<file path="src/rtl/atp_pkg.sv">
// Shared definitions for the kiosk payment ledger scheduler.
// Holds the default widths, the FSM state encoding and the accepted
// rupee denominations. It has no ports.
package atp_pkg;

    localparam int unsigned NUM_KIOSK_DEF = 4;
    localparam int unsigned AMT_W_DEF     = 16;
    localparam int unsigned ACCT_W_DEF    = 8;
    localparam int unsigned TIMEOUT_DEF   = 255;

    // Scheduler FSM state encoding
    localparam int unsigned ST_W = 3;
    typedef logic [ST_W-1:0] atp_state_t;

    localparam logic [ST_W-1:0] ST_IDLE  = 3'd0;
    localparam logic [ST_W-1:0] ST_ARB   = 3'd1;
    localparam logic [ST_W-1:0] ST_READ  = 3'd2;
    localparam logic [ST_W-1:0] ST_WAIT  = 3'd3;
    localparam logic [ST_W-1:0] ST_CALC  = 3'd4;
    localparam logic [ST_W-1:0] ST_WRITE = 3'd5;
    localparam logic [ST_W-1:0] ST_RESP  = 3'd6;
    localparam logic [ST_W-1:0] ST_ERR   = 3'd7;

    // Coin and note values (rupees) the kiosks accept
    localparam int unsigned DENOM_CNT = 10;
    localparam int unsigned DENOMS [DENOM_CNT] = '{1, 2, 5, 10, 20, 50, 100, 200, 500, 2000};

endpackage

</file>
<file path="src/rtl/atp_ledger_sched_if.sv">
// Kiosk and ledger bus of the payment ledger scheduler.
// Kiosk side:  req, k_acct, k_amt in; gnt, done, err, bal_out, exc_out out.
// Ledger side: led_addr, led_rd_en, led_wr_en, led_wr_data out;
//              led_rd_valid, led_rd_data in.
// Status:      busy out.
// master = kiosks + ledger environment, slave = scheduler.
interface atp_ledger_sched_if
    import atp_pkg::*;
#(
    parameter int unsigned NUM_KIOSK = NUM_KIOSK_DEF,
    parameter int unsigned AMT_W     = AMT_W_DEF,
    parameter int unsigned ACCT_W    = ACCT_W_DEF
);

    logic [NUM_KIOSK-1:0]        req;
    logic [NUM_KIOSK*ACCT_W-1:0] k_acct;
    logic [NUM_KIOSK*AMT_W-1:0]  k_amt;
    logic [NUM_KIOSK-1:0]        gnt;
    logic [NUM_KIOSK-1:0]        done;
    logic                        err;
    logic [AMT_W-1:0]            bal_out;
    logic [AMT_W-1:0]            exc_out;
    logic [ACCT_W-1:0]           led_addr;
    logic                        led_rd_en;
    logic                        led_rd_valid;
    logic [AMT_W-1:0]            led_rd_data;
    logic                        led_wr_en;
    logic [AMT_W-1:0]            led_wr_data;
    logic                        busy;

    modport master (
        output req, k_acct, k_amt, led_rd_valid, led_rd_data,
        input  gnt, done, err, bal_out, exc_out,
        input  led_addr, led_rd_en, led_wr_en, led_wr_data, busy
    );

    modport slave (
        input  req, k_acct, k_amt, led_rd_valid, led_rd_data,
        output gnt, done, err, bal_out, exc_out,
        output led_addr, led_rd_en, led_wr_en, led_wr_data, busy
    );

endinterface

</file>
<file path="src/rtl/atp_rr_arb.sv">
// Round-robin kiosk selector: picks the first requesting kiosk at or after
// rr_ptr_i, wrapping from NUM_KIOSK-1 back to 0. Purely combinational.
// Ports: req_i (request vector), rr_ptr_i (search start),
//        winner_o (one-hot winner, zero when no request), winner_idx_o.
module atp_rr_arb #(
    parameter int unsigned NUM_KIOSK = 4,
    localparam int unsigned IDX_W = (NUM_KIOSK > 1) ? $clog2(NUM_KIOSK) : 1
) (
    input  logic [NUM_KIOSK-1:0] req_i,
    input  logic [IDX_W-1:0]     rr_ptr_i,
    output logic [NUM_KIOSK-1:0] winner_o,
    output logic [IDX_W-1:0]     winner_idx_o
);

    logic [31:0]      sum;
    logic [IDX_W-1:0] pos;
    logic             found;

    // Scan kiosks in rotated order; the first hit wins
    always_comb begin
        winner_o     = '0;
        winner_idx_o = '0;
        sum          = '0;
        pos          = '0;
        found        = 1'b0;
        for (int unsigned i = 0; i < NUM_KIOSK; i++) begin
            sum = 32'(rr_ptr_i) + i;
            if (sum >= NUM_KIOSK) begin
                sum = sum - NUM_KIOSK;
            end
            pos = IDX_W'(sum);
            if (!found && req_i[pos]) begin
                found         = 1'b1;
                winner_o[pos] = 1'b1;
                winner_idx_o  = pos;
            end
        end
    end

endmodule

</file>
<file path="src/rtl/atp_ledger_sched.sv">
// Kiosk payment ledger scheduler. Kiosks post payments against consumer
// accounts; one kiosk at a time is granted, its account's outstanding due
// is read from the ledger, reduced by the paid amount (excess reported
// separately) and written back, then the kiosk receives a done pulse.
// A ledger that does not answer within TIMEOUT cycles yields done with err.
// Ports: clk, rst (async, active-high), bus (slave side of the kiosk and
//        ledger interface). All bus outputs are registered.
module atp_ledger_sched
    import atp_pkg::*;
#(
    parameter int unsigned NUM_KIOSK = NUM_KIOSK_DEF,
    parameter int unsigned AMT_W     = AMT_W_DEF,
    parameter int unsigned ACCT_W    = ACCT_W_DEF,
    parameter int unsigned TIMEOUT   = TIMEOUT_DEF
) (
    input  logic               clk,
    input  logic               rst,
    atp_ledger_sched_if.slave  bus
);

    localparam int unsigned IDX_W = (NUM_KIOSK > 1) ? $clog2(NUM_KIOSK) : 1;
    localparam int unsigned CNT_W = $clog2(TIMEOUT + 1);

    atp_state_t            state_q,   state_d;
    logic [IDX_W-1:0]      rr_ptr_q,  rr_ptr_d;
    logic [CNT_W-1:0]      cnt_q,     cnt_d;
    logic [AMT_W-1:0]      amt_q,     amt_d;
    logic [AMT_W-1:0]      due_q,     due_d;
    logic [AMT_W-1:0]      excess_q,  excess_d;
    logic [NUM_KIOSK-1:0]  gnt_q,     gnt_d;
    logic [NUM_KIOSK-1:0]  done_q,    done_d;
    logic                  err_q,     err_d;
    logic [AMT_W-1:0]      bal_q,     bal_d;
    logic [AMT_W-1:0]      exc_q,     exc_d;
    logic [ACCT_W-1:0]     addr_q,    addr_d;
    logic                  rd_en_q,   rd_en_d;
    logic                  wr_en_q,   wr_en_d;
    logic [AMT_W-1:0]      wr_data_q, wr_data_d;
    logic                  busy_q,    busy_d;

    logic [NUM_KIOSK-1:0]  arb_win;
    logic [IDX_W-1:0]      arb_idx;
    logic [ACCT_W-1:0]     win_acct;
    logic [AMT_W-1:0]      win_amt;

    atp_rr_arb #(
        .NUM_KIOSK (NUM_KIOSK)
    ) u_arb (
        .req_i        (bus.req),
        .rr_ptr_i     (rr_ptr_q),
        .winner_o     (arb_win),
        .winner_idx_o (arb_idx)
    );

    // One-hot mux of the winning kiosk's account and amount
    always_comb begin
        win_acct = '0;
        win_amt  = '0;
        for (int unsigned k = 0; k < NUM_KIOSK; k++) begin
            if (arb_win[k]) begin
                win_acct = win_acct | bus.k_acct[k*ACCT_W +: ACCT_W];
                win_amt  = win_amt  | bus.k_amt[k*AMT_W +: AMT_W];
            end
        end
    end

    // Next state and next values of every registered output
    always_comb begin
        state_d   = state_q;
        rr_ptr_d  = rr_ptr_q;
        cnt_d     = cnt_q;
        amt_d     = amt_q;
        due_d     = due_q;
        excess_d  = excess_q;
        gnt_d     = gnt_q;
        done_d    = '0;
        err_d     = 1'b0;
        bal_d     = bal_q;
        exc_d     = exc_q;
        addr_d    = addr_q;
        rd_en_d   = 1'b0;
        wr_en_d   = 1'b0;
        wr_data_d = wr_data_q;

        case (state_q)
            ST_IDLE: begin
                if (|bus.req) begin
                    state_d = ST_ARB;
                end
            end
            ST_ARB: begin
                // A request withdrawn before arbitration is simply dropped
                if (|bus.req) begin
                    gnt_d    = arb_win;
                    addr_d   = win_acct;
                    amt_d    = win_amt;
                    rr_ptr_d = (arb_idx == IDX_W'(NUM_KIOSK - 1)) ? '0 : arb_idx + IDX_W'(1);
                    rd_en_d  = 1'b1;
                    cnt_d    = '0;
                    state_d  = ST_READ;
                end else begin
                    state_d = ST_IDLE;
                end
            end
            ST_READ: begin
                cnt_d   = '0;
                state_d = ST_WAIT;
            end
            ST_WAIT: begin
                // Read data arriving on the last allowed cycle still counts
                if (bus.led_rd_valid) begin
                    due_d   = bus.led_rd_data;
                    state_d = ST_CALC;
                end else if (cnt_q == CNT_W'(TIMEOUT - 1)) begin
                    done_d  = gnt_q;
                    err_d   = 1'b1;
                    bal_d   = '0;
                    exc_d   = '0;
                    state_d = ST_ERR;
                end else begin
                    cnt_d = cnt_q + CNT_W'(1);
                end
            end
            ST_CALC: begin
                // Saturate the due at zero and report any overpayment
                if (amt_q <= due_q) begin
                    wr_data_d = due_q - amt_q;
                    excess_d  = '0;
                end else begin
                    wr_data_d = '0;
                    excess_d  = amt_q - due_q;
                end
                wr_en_d = 1'b1;
                state_d = ST_WRITE;
            end
            ST_WRITE: begin
                done_d  = gnt_q;
                bal_d   = wr_data_q;
                exc_d   = excess_q;
                state_d = ST_RESP;
            end
            ST_RESP: begin
                gnt_d   = '0;
                state_d = ST_IDLE;
            end
            ST_ERR: begin
                gnt_d   = '0;
                state_d = ST_IDLE;
            end
            default: begin
                gnt_d   = '0;
                state_d = ST_IDLE;
            end
        endcase

        busy_d = (state_d != ST_IDLE);
    end

    // State and output registers
    always_ff @(posedge clk or posedge rst) begin
        if (rst) begin
            state_q   <= ST_IDLE;
            rr_ptr_q  <= '0;
            cnt_q     <= '0;
            amt_q     <= '0;
            due_q     <= '0;
            excess_q  <= '0;
            gnt_q     <= '0;
            done_q    <= '0;
            err_q     <= 1'b0;
            bal_q     <= '0;
            exc_q     <= '0;
            addr_q    <= '0;
            rd_en_q   <= 1'b0;
            wr_en_q   <= 1'b0;
            wr_data_q <= '0;
            busy_q    <= 1'b0;
        end else begin
            state_q   <= state_d;
            rr_ptr_q  <= rr_ptr_d;
            cnt_q     <= cnt_d;
            amt_q     <= amt_d;
            due_q     <= due_d;
            excess_q  <= excess_d;
            gnt_q     <= gnt_d;
            done_q    <= done_d;
            err_q     <= err_d;
            bal_q     <= bal_d;
            exc_q     <= exc_d;
            addr_q    <= addr_d;
            rd_en_q   <= rd_en_d;
            wr_en_q   <= wr_en_d;
            wr_data_q <= wr_data_d;
            busy_q    <= busy_d;
        end
    end

    assign bus.gnt         = gnt_q;
    assign bus.done        = done_q;
    assign bus.err         = err_q;
    assign bus.bal_out     = bal_q;
    assign bus.exc_out     = exc_q;
    assign bus.led_addr    = addr_q;
    assign bus.led_rd_en   = rd_en_q;
    assign bus.led_wr_en   = wr_en_q;
    assign bus.led_wr_data = wr_data_q;
    assign bus.busy        = busy_q;

endmodule
</file>
<file path="src/flat_wrapper.sv">
// flat-port wrapper written by rule: the top's interface ports become plain ports
module atp_ledger_sched_flat import atp_pkg::*;
#(
    parameter int unsigned NUM_KIOSK = NUM_KIOSK_DEF,
    parameter int unsigned AMT_W     = AMT_W_DEF,
    parameter int unsigned ACCT_W    = ACCT_W_DEF,
    parameter int unsigned TIMEOUT   = TIMEOUT_DEF
)
  (clk, rst, bus_req, bus_k_acct, bus_k_amt, bus_led_rd_valid, bus_led_rd_data, bus_gnt, bus_done, bus_err, bus_bal_out, bus_exc_out, bus_led_addr, bus_led_rd_en, bus_led_wr_en, bus_led_wr_data, bus_busy);
  atp_ledger_sched_if #(.NUM_KIOSK(NUM_KIOSK), .AMT_W(AMT_W), .ACCT_W(ACCT_W)) bus_i ();
  input  logic clk;
  input  logic rst;
  input wire logic [$bits(bus_i.req)-1:0] bus_req;
  input wire logic [$bits(bus_i.k_acct)-1:0] bus_k_acct;
  input wire logic [$bits(bus_i.k_amt)-1:0] bus_k_amt;
  input wire logic [$bits(bus_i.led_rd_valid)-1:0] bus_led_rd_valid;
  input wire logic [$bits(bus_i.led_rd_data)-1:0] bus_led_rd_data;
  output wire logic [$bits(bus_i.gnt)-1:0] bus_gnt;
  output wire logic [$bits(bus_i.done)-1:0] bus_done;
  output wire logic [$bits(bus_i.err)-1:0] bus_err;
  output wire logic [$bits(bus_i.bal_out)-1:0] bus_bal_out;
  output wire logic [$bits(bus_i.exc_out)-1:0] bus_exc_out;
  output wire logic [$bits(bus_i.led_addr)-1:0] bus_led_addr;
  output wire logic [$bits(bus_i.led_rd_en)-1:0] bus_led_rd_en;
  output wire logic [$bits(bus_i.led_wr_en)-1:0] bus_led_wr_en;
  output wire logic [$bits(bus_i.led_wr_data)-1:0] bus_led_wr_data;
  output wire logic [$bits(bus_i.busy)-1:0] bus_busy;
  assign bus_i.req = bus_req;
  assign bus_i.k_acct = bus_k_acct;
  assign bus_i.k_amt = bus_k_amt;
  assign bus_i.led_rd_valid = bus_led_rd_valid;
  assign bus_i.led_rd_data = bus_led_rd_data;
  assign bus_gnt = bus_i.gnt;
  assign bus_done = bus_i.done;
  assign bus_err = bus_i.err;
  assign bus_bal_out = bus_i.bal_out;
  assign bus_exc_out = bus_i.exc_out;
  assign bus_led_addr = bus_i.led_addr;
  assign bus_led_rd_en = bus_i.led_rd_en;
  assign bus_led_wr_en = bus_i.led_wr_en;
  assign bus_led_wr_data = bus_i.led_wr_data;
  assign bus_busy = bus_i.busy;
  atp_ledger_sched #(.NUM_KIOSK(NUM_KIOSK), .AMT_W(AMT_W), .ACCT_W(ACCT_W), .TIMEOUT(TIMEOUT)) u_core (.clk(clk), .rst(rst), .bus(bus_i));
endmodule
</file>
<file path="config.mk">
export PLATFORM = asap7
export DESIGN_NAME = atp_ledger_sched_flat
export DESIGN_NICKNAME = d
export VERILOG_FILES = /design/src/rtl/atp_pkg.sv /design/src/rtl/atp_ledger_sched_if.sv /design/src/rtl/atp_rr_arb.sv /design/src/rtl/atp_ledger_sched.sv /design/src/flat_wrapper.sv
export SDC_FILE = /design/constraint.sdc
export NUM_CORES = 1
export LEC_CHECK = 0
export BUFFER_PORTS_ARGS = -buffer_cell BUFx2_ASAP7_75t_R
export CAP_MARGIN = 30
export CORE_MARGIN = 0.5
export CORE_UTILIZATION = 35
export CORNER = TC
export CTS_CLUSTER_SIZE = 8
export DETAILED_ROUTE_END_ITERATION = 6
export GPL_TIMING_DRIVEN = 0
export SYNTH_ARGS = -nofsm -noshare
export SYNTH_HDL_FRONTEND = slang
export SYNTH_SLANG_ARGS = --single-unit
</file>
<file path="constraint.sdc">
# times in ps, capacitances in fF
create_clock -name clk -period 490 [get_ports clk]
set_input_delay 49 -clock clk [delete_from_list [all_inputs] [get_ports clk]]
set_output_delay 49 -clock clk [all_outputs]
set_load 1 [all_outputs]
</file>
==> flow_metrics.env, run 1 <==
export IMPL_status="finished, final reports clean"
export IMPL_total_leakage_power_nw=102
export IMPL_cp_slowest_cell="DFFASRHQNx1"
export IMPL_initial_core_util=0.354
export IMPL_final_util=0.447
export IMPL_cp_arrival_ps=471
export IMPL_gp_routability_congestion=0.579
export IMPL_drtPass1Iterations=4
export IMPL_grt_util_all_layers=0.0914
export IMPL_ys_async_sr_fraction=1.00
export IMPL_cp_required_ps=554
export IMPL_portBuffers=183
export IMPL_finalClockSkew_ps=7.08
export IMPL_syn_area_um2=116
export IMPL_endpoint_kind="register"
export IMPL_min_period_over_period=0.830
export IMPL_path_max_fanout=10
export IMPL_grt_start_max_net_pins=51
export IMPL_power_per_cell_area_nw_per_um2=16100
export IMPL_wl_m4_um=206
export IMPL_worstMarginPinSlew_ps=114
export IMPL_timing_critical_path_to="u_core.excess_q[3]"
export IMPL_multi_input_comb_area_um2=58.5
export IMPL_setup_tns_final_ps=0
export IMPL_final_nets=1277
export IMPL_wl_m2_um=1130
export IMPL_layout_drive_gt1_share=0.438
export IMPL_vdd_drop_max_uv=4550
export IMPL_holdWs_ps=5.77
export IMPL_reg2regPathDepth=10
export IMPL_clkSlewWorstSetupHoldPaths_ps=15
export IMPL_timing_rr_start="u_core.due_q[1]"
export IMPL_synth_main_ff_cell="DFFASRHQNx1"
export IMPL_top_usage_layer="M2"
export IMPL_fillers=1785
export IMPL_cts_tree="built"
export IMPL_final_antenna_net_count=0
export IMPL_synth_cells=802
export IMPL_synthSimpleGateAreaFrac=0.151
export IMPL_grt_use_m3=0.183
export IMPL_grtUsagem2=0.214
export IMPL_wire_per_inst_um=2.12
export IMPL_critical_path_max_stage_delay_ps=77
export IMPL_syn_avg_cell_area_um2=0.145
export IMPL_io_pin_count=187
export IMPL_r2r_end="u_core.excess_q[3]"
export IMPL_synth_xor_area_frac=0.0596
export IMPL_dieArea_um2=370
export IMPL_start_kind="register"
export IMPL_path_cells="INVx2, FAx1, OR2x2, MAJx2, AND2x2, AO21x2, AOI221x1, OR3x1, BUFx3, OAI22x1"
export IMPL_synthAdderAreaFrac=0.0103
export IMPL_placed_cell_area_um2=140
export IMPL_drt_iter0_markers=275
export IMPL_rsz0062_at_grt="no"
export IMPL_grt_pass1_vias=8277
export IMPL_setup_viol=0
export IMPL_fmax_mhz=2460
export IMPL_ys_warnings_count=1
export IMPL_finish_instance_area_um2=147
export IMPL_ys_ff_latch=129
export IMPL_clk_latency_ps=89
export IMPL_synth_comb_area_leader="compound AO/OA/AOI/OAI gates"
export IMPL_coreArea_um2=329
export IMPL_ff_latch_area_um2=48.9
export IMPL_dr_wl_m3_um=1360
export IMPL_seq_area_frac_synth=0.420
export IMPL_grt_pass1_wl_um=4240
export IMPL_max_cap_violations=0
export IMPL_finalWirelength_um=2760
export IMPL_vias=9030
export IMPL_numCtsBuffers=17
export IMPL_clock_root_buffer="BUFx4"
export IMPL_hold_viol_final=0
export IMPL_maxSlewViolCount=0
export IMPL_synth_compound_area_frac=0.282
export IMPL_relSlewSlack=0.644
export IMPL_clock_sinks=129
export IMPL_antenna_cells=0
export IMPL_r2r_setup_slack_ps=83
export IMPL_fp_dieH_um=19.2
export IMPL_drc=0
export IMPL_startpoint="u_core.due_q[1]"
export IMPL_hold_path_class="in -> reg"
export IMPL_row_count=67
export IMPL_fp_dieW_um=19.2
export IMPL_m4_usage=0.0273
export IMPL_crit_type="reg -> reg"
export IMPL_viasPerCell=6.93
export IMPL_syn2layout_area_growth_pct=26.4
export IMPL_yosysUniqueCellTypes=46
export IMPL_finalCriticalPeriod_ps=407
export IMPL_cts_buffer_depth=2
export IMPL_htreeDepth=4
export IMPL_hpwl_um=2200
export IMPL_grt_ovfl_total=0
==> sequential cells by signal, summed over array words and instances, names as in the netlist, 2 cells and up <==
name	count
u_core.cnt_q	8
u_core.excess_q	16
u_core.bus.gnt	4
u_core.bus.bal_out	16
u_core.bus.exc_out	16
u_core.bus.led_wr_data	16
u_core.bus.done	4
u_core.amt_q	16
u_core.bus.led_addr	8
u_core.rr_ptr_q	2
u_core.state_q	3
u_core.due_q	16
==> cell type report <==
type                            count  area share
Buffer                             42      0.0226
Clock buffer                       19      0.0253
Clock inverter                     13      0.0113
Inverter                          128      0.0387
Multi-Input combinational cell    502       0.398
Sequential cell                   129       0.332
Tap cell                          134      0.0265
Tie cell                          129      0.0383
Timing Repair Buffer              207       0.107
==> cell usage in the layout (no fill, tap or decap), types with 11 or more instances in the layout <==
cell,n
BUFx2,237
BUFx10,16
AO21x1,45
AND3x1,23
OA211x2,16
OA21x2,60
AO22x1,15
NAND2x1,37
TIEHIx1,129
INVx1,123
OAI22x1,44
AO222x2,25
AND2x2,46
OR3x1,45
XNOR2x2,29
DFFASRHQNx1,129
XOR2x2,11
==> power breakdown <==
group / switching (W) / internal, W / leakage (nW) / total [W]
registers: 0.000116 / 0.000459 / 21.3 / 0.000575
logic: 0.000725 / 0.000751 / 73.5 / 0.00148
clock network: 0.000145 / 0.000171 / 7.02 / 0.000316
==> synth_stat cells (3+ instances only) <==
library cell / n / share of area
AND4x1: 5 / 0.0044
AOI22x1: 4 / 0.0050
INVx2: 4 / 0.0020
AO22x2: 9 / 0.011
AO221x1: 4 / 0.0050
OAI21x1: 6 / 0.0060
XOR2x2: 11 / 0.015
OA21x2: 60 / 0.053
NOR2x1: 9 / 0.0068
OR4x1: 6 / 0.0053
AND2x2: 46 / 0.035
OA221x2: 4 / 0.0080
BUFx2: 32 / 0.020
AO32x1: 9 / 0.0090
AO21x1: 45 / 0.034
OA211x2: 16 / 0.016
DFFASRHQNx1: 129 / 0.42
AOI21x1: 9 / 0.0090
NAND2x1: 37 / 0.028
BUFx3: 8 / 0.0060
AND3x1: 23 / 0.017
OR2x2: 8 / 0.0060
XNOR2x1: 3 / 0.0045
OAI22x1: 44 / 0.055
XNOR2x2: 29 / 0.040
AO22x1: 15 / 0.017
MAJx2: 6 / 0.0068
OR3x1: 45 / 0.034
INVx1: 124 / 0.047
AO222x2: 25 / 0.038
OR5x1: 4 / 0.0040
==> critical path, delay by kind of cell, from the launching register on <==
family                   cells  cell delay (ps)
AO/OA/AOI/OAI                3               83
adder cells (fa/ha/maj)      2               63
buffers and inverters        2               58
flip-flops                   1               77
AND/OR/NAND/NOR              3               96
==> worst min-delay path by stage <==
| stage | start | to | cells after the start |
|---|---|---|---|
| 6_report | bus_led_rd_data[2] | u_core.due_q[2] | 3 |
| 5_1_grt | bus_led_rd_data[3] | u_core.due_q[3] | 3 |
| 4_1_cts | bus_led_rd_data[10] | u_core.due_q[10] | 3 |
| 3_5_place_dp | u_core.bus.led_wr_data[2] | u_core.bus.bal_out[2] | 1 |
| 3_3_place_gp | u_core.bus.led_wr_data[1] | u_core.bus.bal_out[1] | 1 |
| 2_1_floorplan | u_core.bus.led_wr_data[0] | u_core.bus.bal_out[0] | 1 |
==> routing by layer <==
| layer | vias to the layer above | share of wire |
|---|---|---|
| M7 | - | 0 |
| M6 | 0 | 0 |
| M5 | 0 | 0.026 |
| M4 | 99 | 0.075 |
| M3 | 469 | 0.49 |
| M2 | 5061 | 0.41 |
| M1 | 3401 | - |
==> metrics by stage <==
| stage | setup WS, ps | cells | total power, W |
|---|---|---|---|
| finish | 83.4 | 1303 | 0.00237 |
| global route | 73.1 | 1303 | 0.00246 |
| CTS | 85.9 | 1302 | 0.00238 |
| detailed placement | 88.1 | 1249 | 0.00206 |
| global placement | -40.0 | 1247 | 0.00205 |
| floorplan | 93.7 | 930 | 0.00180 |
==> what timing repair did <==
item / CTS / global route
hold buffers: 21 / 1
resized for setup: 0 / 0
setup buffers: 0 / 0
endpoints found under the hold margin: 50 / 1
==> logic make-up (layout without fill, tap and decap cells) <==
group,Yosys count,count (layout)
other,1,129
xor gates and xnor gates,43,43
AOI/OAI and AO/OA,260,260
and+or+nand+nor,191,191
adders and majority gates,8,8
buffers and inverters,170,409
DFF,129,129
Note: power is estimated with default switching activity, not from simulation.
==> run 2, diff against run 1 <==
--- a/config.mk
+++ b/config.mk
@@ -5,6 +5,7 @@
 export SDC_FILE = /design/constraint.sdc
 export NUM_CORES = 1
 export LEC_CHECK = 0
+export ABC_AREA = 1
 export BUFFER_PORTS_ARGS = -buffer_cell BUFx2_ASAP7_75t_R
 export CAP_MARGIN = 30
 export CORE_MARGIN = 0.5
==> constraint.sdc (replaced) <==
# times in ps, capacitances in fF
create_clock -name clk -period 370 [get_ports clk]
set_input_delay 37 -clock clk [delete_from_list [all_inputs] [get_ports clk]]
set_output_delay 37 -clock clk [all_outputs]
set_load 1 [all_outputs]
==> flow_metrics.env, run 2 <==
export IMPL_maxSlewViolCount=0
export IMPL_relSlewSlack=0.694
export IMPL_path_max_fanout=10
export IMPL_final_nets=1652
export IMPL_yosysUniqueCellTypes=36
export IMPL_dieArea_um2=417
export IMPL_drtPass1Iterations=4
export IMPL_grt_ovfl_total=0
export IMPL_seq_area_frac_synth=0.370
export IMPL_grt_start_max_net_pins=56
export IMPL_hpwl_um=2400
export IMPL_ys_warnings_count=1
export IMPL_cp_arrival_ps=425
export IMPL_grt_pass1_wl_um=4740
export IMPL_finalCriticalPeriod_ps=359
export IMPL_mostFrequentLayoutCells="351 x BUFx2, 172 x INVx1, 136 x NOR2x1"
export IMPL_power_per_cell_area_nw_per_um2=20200
export IMPL_hold_viol_final=0
export IMPL_grt_util_all_layers=0.0896
export IMPL_clk_latency_ps=86
export IMPL_hold_path_class="in -> reg"
export IMPL_max_cap_violations=0
export IMPL_vias=10300
export IMPL_drc=0
export IMPL_setup_tns_final_ps=0
export IMPL_viasPerCell=6.09
export IMPL_ys_async_sr_fraction=1.00
export IMPL_numCtsBuffers=17
export IMPL_finalWorstSetupSlack_ps=10.6
export IMPL_dr_wl_m3_um=1470
export IMPL_fin_cells=1686
export IMPL_clkSlewWorstSetupHoldPaths_ps=18
export IMPL_syn_area_um2=132
export IMPL_crit_type="reg -> reg"
export IMPL_mostFrequentLayoutCell="BUFx2"
export IMPL_status="finished, final reports clean"
export IMPL_antenna_cells=0
export IMPL_syn2layout_area_growth_pct=33.4
export IMPL_synth_cells=1025
export IMPL_min_delay_start="bus_k_acct[18]"
export IMPL_p_total_w=0.00355
export IMPL_finish_instance_area_um2=176
export IMPL_cts_tree="built"
export IMPL_place_ws_ps=-17.5
export IMPL_synth_largest_area_cell="DFFASRHQNx1"
export IMPL_fp_dieH_um=20.4
export IMPL_hold_depth=6
export IMPL_start_kind="register"
export IMPL_synthTopCellsByArea="DFFASRHQNx1 37%, OAI21x1 9.5%, NOR2x1 9.2%"
export IMPL_syn_avg_cell_area_um2=0.129
export IMPL_rsz0062_at_grt="no"
export IMPL_min_to="u_core.bus.led_addr[2]"
export IMPL_clock_root_buffer="BUFx4"
export IMPL_cp_required_ps=436
export IMPL_top_layer_used="M5"
export IMPL_min_period_over_period=0.971
export IMPL_drt_iter0_markers=194
export IMPL_htreeDepth=4
export IMPL_clock_sinks=129
export IMPL_r2r_end="u_core.amt_q[12]"
export IMPL_endpoint_kind="register"
export IMPL_wire_per_inst_um=1.80
export IMPL_final_antenna_net_count=0
export IMPL_worstMarginPinSlew_ps=97.8
export IMPL_io_pin_count=187
export IMPL_placed_cell_area_um2=156
export IMPL_ys_ff_latch=129
export IMPL_reg2regPathDepth=12
export IMPL_synth_main_ff_cell="DFFASRHQNx1"
export IMPL_wl_m4_um=256
export IMPL_layout_drive_gt1_share=0.385
export IMPL_finalClockSkew_ps=6.84
export IMPL_setup_viol=0
export IMPL_wl_m2_um=1250
export IMPL_fp_dieW_um=20.4
export IMPL_cts_buffer_depth=2
export IMPL_r2r_setup_slack_ps=11
export IMPL_total_leakage_power_nw=130
export IMPL_fmax_mhz=2780
export IMPL_vdd_drop_max_uv=4800
export IMPL_portBuffers=186
export IMPL_row_count=71
export IMPL_initial_core_util=0.356
export IMPL_placed_cells=1483
export IMPL_yosysMostFrequentCell="INVx1"
export IMPL_grt_pass1_vias=9550
export IMPL_yosys_area_top_type_share=0.370
export IMPL_coreArea_um2=371
export IMPL_synth_cells_most_frequent="174 x INVx1, 139 x NOR2x1, 129 x DFFASRHQNx1"
export IMPL_finalWirelength_um=3030
export IMPL_timing_rr_start="u_core.rr_ptr_q[0]"
export IMPL_gp_routability_congestion=0.568
-- run 2: cell count changes after synthesis, sizes merged, moves of 22 or more --
| cell | before | now |
|---|---|---|
| NOR2 | 9 | 146 |
| INV | 128 | 185 |
| XNOR2 | 32 | 4 |
| AO222 | 25 | 0 |
| OAI21 | 6 | 108 |
| AOI21 | 9 | 58 |
| NAND2 | 38 | 106 |
| AO22 | 24 | 2 |
| AND2 | 48 | 17 |
| OR3 | 45 | 3 |
-- run 2: cell families (layout without fill, tap and decap cells) --
| kind of cell | after synthesis | after routing | share of synthesized area |
|---|---|---|---|
| buffers and inverters | 223 | 614 | 0.0912 |
| xor gates and xnor gates | 36 | 36 | 0.0438 |
| adders and majority gates | 5 | 5 | 0.00607 |
| other | 1 | 129 | 0.000331 |
| DFF | 129 | 129 | 0.370 |
| AOI/OAI and AO/OA | 309 | 309 | 0.263 |
| and+or+nand+nor | 322 | 322 | 0.225 |
-- run 2: layer usage --
layer,vias up,GRT usage
M4,79,0.0282
M1,4129,-
M3,508,0.176
M7,-,0
M5,0,0.0159
M2,5548,0.218
M6,0,0
-- run 2: power by group --
group	total (W)	leakage, nW	internal (W)	switching, W
Clock	0.000451	7.80	0.000261	0.000190
Combinational	0.00238	101	0.00103	0.00135
Sequential	0.000719	20.9	0.000594	0.000125
-- run 2: what timing repair did --
action | in CTS | in global routing
hold endpoints to repair | 69 | 11
hold buffers | 136 | 11
setup buffers | 8 | 16
resized for setup | 4 | 16
pin swaps | 7 | 5
endpoints found under the setup margin | 75 | 78
-- run 2: critical path, stage by stage (launching register included) --
cell,delay (ps)
DFFASRHQNx1,68
BUFx12f,29
OAI21x1,22
NOR2x1,16
AOI21x1,43
NAND2x2,22
OAI21x1,33
BUFx6f,32
OAI21x1,13
NAND2x1,12
BUFx2,20
NOR2x1,12
AOI21x1,13
-- run 2: area by class of cell --
type / instances / area, um2
fillers: 1985 / 194
well taps: 142 / 4.14
flip-flops and latches: 129 / 48.9
repair buffers: 359 / 27.4
inverters: 185 / 8.40
plain buffers: 38 / 4.05
clock buffers: 22 / 4.39
multi-input cells: 672 / 71.4
tie cells: 129 / 5.64
clock inverters: 10 / 1.84
-- run 2: how the worst max path moves through the flow --
stage / slack, ps / start / to / depth (start not counted)
2_1_floorplan: 23 / u_core.rr_ptr_q[0] / u_core.amt_q[0] / 12
3_3_place_gp: -16 / u_core.state_q[1] / u_core.bus.bal_out[2] / 8
3_5_place_dp: -17 / u_core.state_q[1] / u_core.bus.bal_out[4] / 8
4_1_cts: 1 / u_core.rr_ptr_q[0] / u_core.amt_q[0] / 14
5_1_grt: 0.6 / u_core.rr_ptr_q[0] / u_core.amt_q[6] / 12
6_report: 11 / u_core.rr_ptr_q[0] / u_core.amt_q[12] / 12
-- run 2: through the flow --
step,hold slack (ps),util
2_1_floorplan,34.1,-
3_3_place_gp,56.0,0.419
3_5_place_dp,56.5,0.422
4_1_cts,0.0120,0.468
5_1_grt,0.127,0.475
6_report,2.42,0.475
==> run 3, diff against run 2 <==
--- a/config.mk
+++ b/config.mk
@@ -8,12 +8,12 @@
 export ABC_AREA = 1
 export BUFFER_PORTS_ARGS = -buffer_cell BUFx2_ASAP7_75t_R
 export CAP_MARGIN = 30
-export CORE_MARGIN = 0.5
-export CORE_UTILIZATION = 35
+export CORE_UTILIZATION = 52
 export CORNER = TC
 export CTS_CLUSTER_SIZE = 8
 export DETAILED_ROUTE_END_ITERATION = 6
 export GPL_TIMING_DRIVEN = 0
+export PLACE_DENSITY = 0.79
 export SYNTH_ARGS = -nofsm -noshare
 export SYNTH_HDL_FRONTEND = slang
 export SYNTH_SLANG_ARGS = --single-unit
==> flow_metrics.env, run 3 (synthesis gave the netlist of run 2 again) <==
export IMPL_relSlewSlack=0.676
export IMPL_status="finished, final reports clean"
export IMPL_holdWs_ps=2.65
export IMPL_setup_viol=0
export IMPL_p_seq_frac=0.205
export IMPL_initial_core_util=0.531
export IMPL_grt_ovfl_total=0
export IMPL_drtPass1Iterations=3
export IMPL_clk_latency_ps=85
export IMPL_worstMarginPinSlew_ps=104
export IMPL_finalWirelength_um=3050
export IMPL_switchingPower_w=0.00168
export IMPL_clock_sinks=129
export IMPL_internal_power_w=0.00183
export IMPL_mostFrequentLayoutCell="BUFx2"
export IMPL_final_nets=1640
export IMPL_ff_latch_area_um2=48.9
export IMPL_total_leakage_power_nw=129
export IMPL_cts_tree="built"
export IMPL_mostFrequentLayoutCells="341 x BUFx2, 173 x INVx1, 136 x NOR2x1"
export IMPL_dieArea_um2=322
export IMPL_swShare=0.479
export IMPL_portBuffers=186
export IMPL_final_util=0.700
export IMPL_viasPerCell=6.38
export IMPL_vias=10500
export IMPL_syn2layout_area_growth_pct=31.8
export IMPL_grt_start_max_net_pins=60
export IMPL_endpoint_kind="register"
export IMPL_start_kind="register"
export IMPL_fmax_mhz=2760
export IMPL_grt_util_all_layers=0.115
export IMPL_layout_drive_gt1_share=0.379
export IMPL_final_antenna_net_count=0
export IMPL_fin_cells=1648
export IMPL_hold_path_class="in -> reg"
export IMPL_hpwl_um=2290
export IMPL_maxSlewViolCount=0
export IMPL_drc=0
export IMPL_drt_iter0_markers=153
export IMPL_min_period_over_period=0.979
export IMPL_multi_input_comb_area_um2=71.4
export IMPL_grt_pass1_vias=10100
export IMPL_io_pin_count=187
export IMPL_row_count=58
export IMPL_finalCriticalPeriod_ps=362
export IMPL_power_per_cell_area_nw_per_um2=20200
export IMPL_vdd_drop_max_uv=6960
export IMPL_r2r_setup_slack_ps=8
export IMPL_fp_dieW_um=17.9
export IMPL_pwr_share_comb=0.672
export IMPL_cts_buffer_depth=2
export IMPL_cp_arrival_ps=425
export IMPL_max_cap_violations=0
export IMPL_gp_routability_congestion=0.563
export IMPL_fillers=1247
export IMPL_antenna_cells=0
export IMPL_hold_viol_final=0
export IMPL_clock_root_buffer="BUFx4"
export IMPL_cp_required_ps=433
export IMPL_clkPwrFrac=0.123
export IMPL_finalClockSkew_ps=6.23
export IMPL_crit_type="reg -> reg"
export IMPL_coreArea_um2=249
export IMPL_grt_pass1_wl_um=4860
export IMPL_wire_per_inst_um=1.85
export IMPL_clkSlewWorstSetupHoldPaths_ps=18
export IMPL_htreeDepth=4
export IMPL_placed_cells=1457
export IMPL_path_max_fanout=10
export IMPL_numCtsBuffers=17
export IMPL_fp_dieH_um=17.9
-- run 3: cell types whose count changed in the layout (fill, tap and decap cells not counted), sizes merged --
cell / delta
INV: +3
BUF: -15
-- run 3: metal layers --
metal | global-route usage | routed length (um)
M5 | 0.0239 | 79
M7 | 0 | 0
M4 | 0.0459 | 368
M2 | 0.250 | 1040
M6 | 0 | 0
M3 | 0.245 | 1560
-- run 3: layout make-up --
type / count / area share
Buffer: 36 / 0.0214
Clock buffer: 19 / 0.0215
Clock inverter: 13 / 0.0129
Inverter: 185 / 0.0482
Multi-Input combinational cell: 672 / 0.410
Sequential cell: 129 / 0.281
Tap cell: 116 / 0.0194
Tie cell: 129 / 0.0324
Timing Repair Buffer: 349 / 0.153
-- run 3: critical path: stages, from the launching register on --
cell and delay (ps):
DFFASRHQNx1 62, BUFx12 36, OAI21x1 23, NOR2x1 17
AOI21x1 21, BUFx3 26, NAND2x2 13, AOI21x1 37
BUFx3 30, OAI21x1 10, NAND2x1 14, BUFx2 20
NOR2x1 12, AOI21x1 13
-- run 3: power groups by stage --
| stage | clock, W | sequential [W] | combinational, W |
|---|---|---|---|
| after floorplan | 0 | 0.000714 | 0.00192 |
| after global placement | 0 | 0.000728 | 0.00222 |
| after detailed placement | 0 | 0.000731 | 0.00224 |
| after CTS | 0.000436 | 0.000722 | 0.00230 |
| after global routing | 0.000449 | 0.000730 | 0.00247 |
| final | 0.000434 | 0.000720 | 0.00236 |
-- run 3: final timing paths --
path / from / end / cells past startpoint
setup / recovery: u_core.rr_ptr_q[0] / u_core.amt_q[12] / 13
hold / removal: bus_k_amt[19] / u_core.amt_q[3] / 6
setup reg to reg: u_core.rr_ptr_q[0] / u_core.amt_q[12] / 13
hold reg to reg: u_core.bus.led_wr_data[12] / u_core.bus.bal_out[12] / 1
max in group asynchronous: rst / u_core.due_q[2] / 6
min in group asynchronous: rst / u_core.bus.exc_out[12] / 5
-- run 3: repair_timing --
item / CTS / global route
gates resized for setup: 3 / 18
gates cloned: 0 / 1
endpoints found under the setup margin: 68 / 86
hold endpoints to repair: 63 / 5
hold buffers: 134 / 5
setup buffers: 7 / 14
pin swaps: 6 / 5
-- run 3: metrics by stage --
stage	TNS, ps	cell area [um2]	total power (W)	setup WS, ps
finish	0	174	0.00351	7.61
global route	-3.04	174	0.00365	-2.67
CTS	0	172	0.00346	0.122
detailed placement	-329	155	0.00297	-10.9
global placement	-229	155	0.00294	-7.05
floorplan	0	138	0.00264	23.3
